--- src/rtl/t_ff_mod_counter.sv ---
// -----------------------------------------------------------------------------
// t_ff_mod_counter
//   Parametrised modulo-N up/down counter whose state lives in a bank of
//   toggle flip-flops: every bit updates as q[i] <= q[i] ^ t_vec[i], where the
//   toggle vector is derived from the desired next count (t_vec = q ^ q_next).
//   Supports synchronous clear, parallel load with clamping, count enable,
//   direction control, wrap or saturate behaviour at the range ends, a
//   combinational terminal-count flag and a registered overflow pulse.
// -----------------------------------------------------------------------------
module t_ff_mod_counter #(
    parameter int WIDTH    = 4,
    parameter int MOD      = 16,
    parameter int SATURATE = 0
) (
    input  logic             CLK,
    input  logic             RST,
    input  logic             CLR,
    input  logic             LD,
    input  logic [WIDTH-1:0] D,
    input  logic             EN,
    input  logic             UP,
    output logic [WIDTH-1:0] Q,
    output logic             TC,
    output logic             OVF
);

    // Upper end of the count range as a WIDTH-bit constant; a modulus of
    // 2**WIDTH yields all-ones and therefore natural binary wrap.
    localparam logic [WIDTH-1:0] MAX_C  = WIDTH'(MOD - 1);
    localparam logic [WIDTH-1:0] ZERO_C = {WIDTH{1'b0}};
    localparam logic [WIDTH-1:0] ONE_C  = {{(WIDTH-1){1'b0}}, 1'b1};

    // Reject illegal moduli at elaboration time.
    generate
        if ((MOD < 2) || (longint'(MOD) > (longint'(1) << WIDTH))) begin : g_bad_mod
            $error("t_ff_mod_counter: MOD must lie in 2..2**WIDTH");
        end
    endgenerate

    logic [WIDTH-1:0] q_r;
    logic [WIDTH-1:0] q_next_s;
    logic [WIDTH-1:0] t_vec_s;
    logic             ovf_r;
    logic             ovf_next_s;
    logic             tc_s;

    // Next-count selection with priority CLR > LD > EN > hold.
    always_comb begin
        q_next_s   = q_r;
        ovf_next_s = 1'b0;
        if (CLR) begin
            q_next_s = ZERO_C;
        end else if (LD) begin
            // D < MOD is the same as D <= MOD-1 at WIDTH bits, even for MOD == 2**WIDTH.
            if (D > MAX_C) begin
                q_next_s = MAX_C;
            end else begin
                q_next_s = D;
            end
        end else if (EN) begin
            if (q_r > MAX_C) begin
                // Corrupted state: snap to the end of the range we are heading from.
                q_next_s   = UP ? ZERO_C : MAX_C;
                ovf_next_s = 1'b1;
            end else if (UP) begin
                if (q_r == MAX_C) begin
                    q_next_s   = (SATURATE != 0) ? q_r : ZERO_C;
                    ovf_next_s = 1'b1;
                end else begin
                    q_next_s = q_r + ONE_C;
                end
            end else begin
                if (q_r == ZERO_C) begin
                    q_next_s   = (SATURATE != 0) ? q_r : MAX_C;
                    ovf_next_s = 1'b1;
                end else begin
                    q_next_s = q_r - ONE_C;
                end
            end
        end else begin
            q_next_s = q_r;
        end
    end

    // Toggle vector: the bits that must flip to reach the next count.
    always_comb begin
        t_vec_s = q_r ^ q_next_s;
    end

    // Terminal count: an enabled, unblocked count sits at the range end it is moving toward.
    always_comb begin
        tc_s = EN & ~CLR & ~LD &
               ((UP & (q_r == MAX_C)) | (~UP & (q_r == ZERO_C)));
    end

    // Toggle flip-flop bank and overflow pulse register.
    always_ff @(posedge CLK or negedge RST) begin
        if (!RST) begin
            q_r   <= ZERO_C;
            ovf_r <= 1'b0;
        end else begin
            q_r   <= q_r ^ t_vec_s;
            ovf_r <= ovf_next_s;
        end
    end

    assign Q   = q_r;
    assign OVF = ovf_r;
    assign TC  = tc_s;

endmodule

--- config.mk ---
export PLATFORM = asap7
export DESIGN_NAME = t_ff_mod_counter
export DESIGN_NICKNAME = d
export VERILOG_FILES = /design/src/rtl/t_ff_mod_counter.sv
export SDC_FILE = /design/constraint.sdc
export NUM_CORES = 1
export LEC_CHECK = 0
export ABC_AREA = 1
export BUFFER_PORTS_ARGS = -buffer_cell BUFx2_ASAP7_75t_R
export CAP_MARGIN = 20
export CELL_PAD_IN_SITES_DETAIL_PLACEMENT = 2
export CELL_PAD_IN_SITES_GLOBAL_PLACEMENT = 2
export CORE_MARGIN = 1
export CORE_UTILIZATION = 28
export CORNER = TC
export DETAILED_ROUTE_END_ITERATION = 10
export PLACE_DENSITY = 0.73
export SETUP_SLACK_MARGIN = 40.0
export SLEW_MARGIN = 0
export SYNTH_ARGS = -nofsm -noshare
export SYNTH_HDL_FRONTEND = slang
export SYNTH_SLANG_ARGS = --single-unit
--- constraint.sdc ---
# times in ps, capacitances in fF
create_clock -name CLK -period 180 [get_ports CLK]
set_input_delay 9 -clock CLK [delete_from_list [all_inputs] [get_ports CLK]]
set_output_delay 9 -clock CLK [all_outputs]
set_load 5 [all_outputs]
## Yosys cells after proc, flatten, opt, wreduce, memory -nomap -nowiden

Index checks and enable logic that the tools add are counted.

- Register bits after elaboration: 5
- Latch bits: 0
- Bits in writable memories: 0
- ROM bits: 0
- Input port bits: 10
- Output and inout port bits: 6
- Word-level logic and storage cells: 29
- Memories: 0

- $add $sub $neg: 2
- Multiply operators: 0
- Div/mod/pow operators: 0
- $lt $le $gt $ge: 0
- Eq/ne operators: 1
- Shift operators: 0
- Multiplexer cells: 12
- Bitwise logic cells: 11
- Reduce and logical (&&, ||, !) cells: 1

Operators by type and width:

| kind | number |
|---|---|
| 4-bit two-way mux | 6 |
| 4-bit bitwise XOR | 2 |
| 1-bit two-way mux | 6 |
| 1-bit bitwise AND | 5 |
| 4-bit by 1-bit adder with 4-bit output, second input constant | 1 |
| 4-bit equality test, second input constant | 1 |
| 4-bit zero test | 1 |
| 4-bit by 1-bit subtractor with 4-bit output, second input constant | 1 |
| 1-bit inverter | 3 |
| 1-bit bitwise OR | 1 |

## Logic depth before layout (Yosys ltp)

- Word-level depth: 8
- Depth in mapped cells: 8
- Depth with buffers taken out: 7

## Worst setup path after synthesis

OpenSTA, ideal clock, no wires.

- Path type: register to register
- From: register q_r[2], in the netlist Q[2]
- To: register ovf_r, in the netlist OVF
- Setup time: 26.6 ps
- Arrival: 174.6 ps
- Data required time: 153.4 ps
- Setup slack: -21.1 ps
- Cell stages (with the launch flop): 5
- Path buffers: 0
- Clock period less this slack: 201.1 ps
- Cells stage by stage: DFFASRHQNx1 > INVx2 > AO21x2 > NAND2x2 > NOR2x1

- Cells in the longest elaborated chain, start to end: 6
- Elaborated cells between the ends (all ways): 8
- Those cells by class: eq/ne: 1; mux: 6; reduce/logical: 1

RTL lines:

| what | RTL line | RTL |
|---|---|---|
| start, declared | 40 | `logic [WIDTH-1:0] q_r;` |
| start signal, assigned | 102 | `q_r <= q_r ^ t_vec_s;` |
| 4-bit equality test or 4-bit zero test (tied branches) | 66, 73 |  |
| 1-bit two-way mux (on tied branches) | 66, 73 |  |
| 1-bit two-way mux (*) | 65 | `end else if (UP) begin` |
| 1-bit two-way mux (*) | 60 | `end else if (EN) begin` |
| 1-bit two-way mux (*) | 53 | `end else if (LD) begin` |
| 1-bit two-way mux (*) | 51 | `if (CLR) begin` |
| end signal, assigned | 103 | `ovf_r <= ovf_next_s;` |
| end, declared | 43 | `logic ovf_r;` |

Mark *: on every way between the ends. The rest lies on a longest branch, timed or not.

## Final worst setup path

- From: register q_r[1], in the netlist Q[1]
- To: output port TC

- Cells in the longest elaborated chain, start to end: 4
- Elaborated cells between the ends (all ways): 6
- Those cells by class: eq/ne: 1; bitwise: 4; reduce/logical: 1

RTL lines:

| what | RTL line | RTL |
|---|---|---|
| 4-bit equality test or 4-bit zero test (tied branches) | 93 | `((UP & (q_r == MAX_C)) \| (~UP & (q_r == ZERO_C)));` |
| 1-bit bitwise AND | 93 |  |
| 1-bit bitwise OR (*) | 93 |  |
| 1-bit bitwise AND (*) | 92 | `tc_s = EN & ~CLR & ~LD &` |
| end, declared | 23 | `output logic TC,` |

Marked as above.

==> flow_metrics.env <==
export IMPL_drive_above_1_share=0.647
export IMPL_cts_buffers_inserted=3
export IMPL_power_switching_uw=46.5
export IMPL_cp_required_ps=171
export IMPL_regToRegStartpoint="Q[0]"
export IMPL_cts_root_buf="BUFx2"
export IMPL_cts_tree="done"
export IMPL_slew_violations=0
export IMPL_grt_pass1_wl_um=267
export IMPL_io_buffers=15
export IMPL_hold_slack_ps=1.45
export IMPL_fp_row_count=17
export IMPL_grt_pass1_vias=594
export IMPL_cts_clk_slew_worst_paths_ps=12
export IMPL_worst_slack_ps=-39.1
export IMPL_worst_setup_path_start_kind="register"
export IMPL_initial_core_util=0.292
export IMPL_fin_nets=96
export IMPL_worstMarginPinSlew_ps=50.7
export IMPL_htree_levels=1
export IMPL_grt_ovfl_total=0
export IMPL_synth_compound_gate_area_share=0.229
export IMPL_p_int_uw=78.4
export IMPL_ys_seq_area_frac=0.301
export IMPL_power_density_mw_per_mm2=11500
export IMPL_grt_start_max_net_pins=6
export IMPL_hpwlAfterDp_um=113
export IMPL_outcome="complete, but fails checks"
export IMPL_path_class="register to primary output"
export IMPL_p_leak_nw=8.95
export IMPL_setup_viol=4
export IMPL_track_usage=0.0523
export IMPL_wire_per_inst_um=1.38
export IMPL_cpPeakStageDelay_ps=70
export IMPL_cp_cell_sequence="NAND3x1 -> AOI21x1 -> NAND2x2 -> NOR2x2 -> BUFx6f"
export IMPL_cp_arrival_ps=210
export IMPL_vias=506
export IMPL_gp_congestion=0.492
export IMPL_yosys_warnings=1
export IMPL_die_w_um=6.74
export IMPL_syn2layout_area_growth_pct=72.9
export IMPL_pwr_share_comb=0.492
export IMPL_path_buf_inv=1
export IMPL_hold_viol_final=0
export IMPL_ir_worst_vdd_v=0.00284
export IMPL_core_um2=21.6
export IMPL_worstPathMaxFanout=3
export IMPL_yosys_area_share_simple=0.250
export IMPL_clkPwrFrac=0.287
export IMPL_antenna_diode_count=0
export IMPL_cts_sinks=5
export IMPL_die_h_um=6.74
export IMPL_synth_area_um2=6.30
export IMPL_drtIter0Drc=6
export IMPL_max_freq_ghz=4.56
export IMPL_io_pins=16
export IMPL_min_from="LD"
export IMPL_endpoint_kind="primary output"
export IMPL_seqPwrFrac=0.220
export IMPL_syn_inst=45
export IMPL_finalCritPeriodShare=1.22
export IMPL_cp_startpoint="Q[1]"
export IMPL_violations="negative setup slack"
export IMPL_switching_share=0.372
export IMPL_drc_errors=0
export IMPL_final_common_cell="BUFx2"
export IMPL_synth_comb_area_leader="simple AND/OR/NAND/NOR gates"
export IMPL_routed_wirelength_um=164
export IMPL_ys_ff_latch=5
export IMPL_finalClockSkew_ps=1.44
export IMPL_drt_vias_per_instance=4.25
export IMPL_ys_types=19
export IMPL_ant_nets=0
export IMPL_synthAdderAreaFrac=0
export IMPL_synth_area_per_cell_um2=0.140
export IMPL_pre_cts_slack_ps=-16.7
export IMPL_drt_pass1_iterations=2
export IMPL_clk_latency_ps=36
export IMPL_clockBufferDepth=2
export IMPL_synthXorXnorAreaFrac=0.0764
export IMPL_critPathTopFamily="flip-flops"
export IMPL_layout_common_cells="BUFx2 (19), BUFx3 (10), AOI21x1 (6), BUFx6f (6)"
export IMPL_drv_cap=0
export IMPL_finalCriticalPeriod_ps=219
export IMPL_slew_headroom=0.842
export IMPL_die_area_um2=45.5
export IMPL_rsz0062_at_grt="yes"
export IMPL_crit_slowest_cell="DFFASRHQNx1"
export IMPL_hp_class="input pin to register"
[worst paths after layout]
kind	depth (start not counted)	endpoint	slack, ps
max reg2reg	7	Q[1]	-27
min in group asynchronous	4	Q[3]	13
min	3	Q[2]	1
max	5	TC	-39
max in group asynchronous	4	Q[2]	151
min reg2reg	3	OVF	103
[through the flow]
step / TNS, ps / util / std cells / power [mW] / instance area (µm²)
after floorplan: -45.9 / - / 49 / 0.0612 / 6.50
after global placement: -49.5 / 0.410 / 102 / 0.0739 / 8.85
after detailed placement: -55.2 / 0.410 / 102 / 0.0742 / 8.85
after CTS: -122 / 0.488 / 118 / 0.121 / 10.5
after global routing: -154 / 0.505 / 119 / 0.131 / 10.9
final: -108 / 0.505 / 119 / 0.125 / 10.9
[power groups by stage]
stage	registers (mW)	clock network, mW	logic [mW]
after floorplan	0.0284	0	0.0327
after global placement	0.0283	0	0.0456
after detailed placement	0.0283	0	0.0459
after CTS	0.0275	0.0366	0.0574
after global routing	0.0277	0.0385	0.0644
final	0.0275	0.0359	0.0615
[state kept, by name, indices dropped and copies added, names as in the netlist]
name / count
Q: 4
OVF: 1
[cell usage after synthesis, drive strengths merged]
master,number,area (µm²)
INV,10,0.598
AOI21,6,0.700
NAND2,6,0.700
DFFASRHQN,5,1.90
NAND3,3,0.612
OAI21,3,0.350
AO21,2,0.190
NOR2,2,0.175
OA21,2,0.204
XNOR2,2,0.321
BUF,1,0.262
OR3,1,0.0875
TIEHI,1,0.0437
XOR2,1,0.160
[worst min-delay path: stages]
cell and delay, ps:
BUFx2 21, AOI21x1 11, AOI21x1 9
[cell families after synthesis]
kind of cell | after synthesis
compound gates | 13
xor+xnor | 3
buf+inv | 11
flops | 5
other cells | 1
simple gates | 12
[metal layers]
metal  vias up  GRT usage  wire length, µm
M7           -          0                0
M6           0          0                0
M2         266     0.0892               54
M1         213          -                -
M4           8     0.0165               12
M3          19      0.108               86
M5           0     0.0428               10
[area by class of cell]
class	count	area, µm²
fillers	155	10.7
multi-input cells	28	3.62
repair buffers	33	3.22
flip-flops and latches	5	1.90
well taps	34	0.991
inverters	10	0.656
clock buffers	4	0.292
tie cells	5	0.219
[timing repair]
action,in CTS,in global routing
hold endpoints to repair,8,0
hold buffers,6,0
pin swaps,4,3
gates resized for setup,18,6
setup endpoints to repair,10,11
setup buffers,6,1
Power figures use the tool's default switching activity.
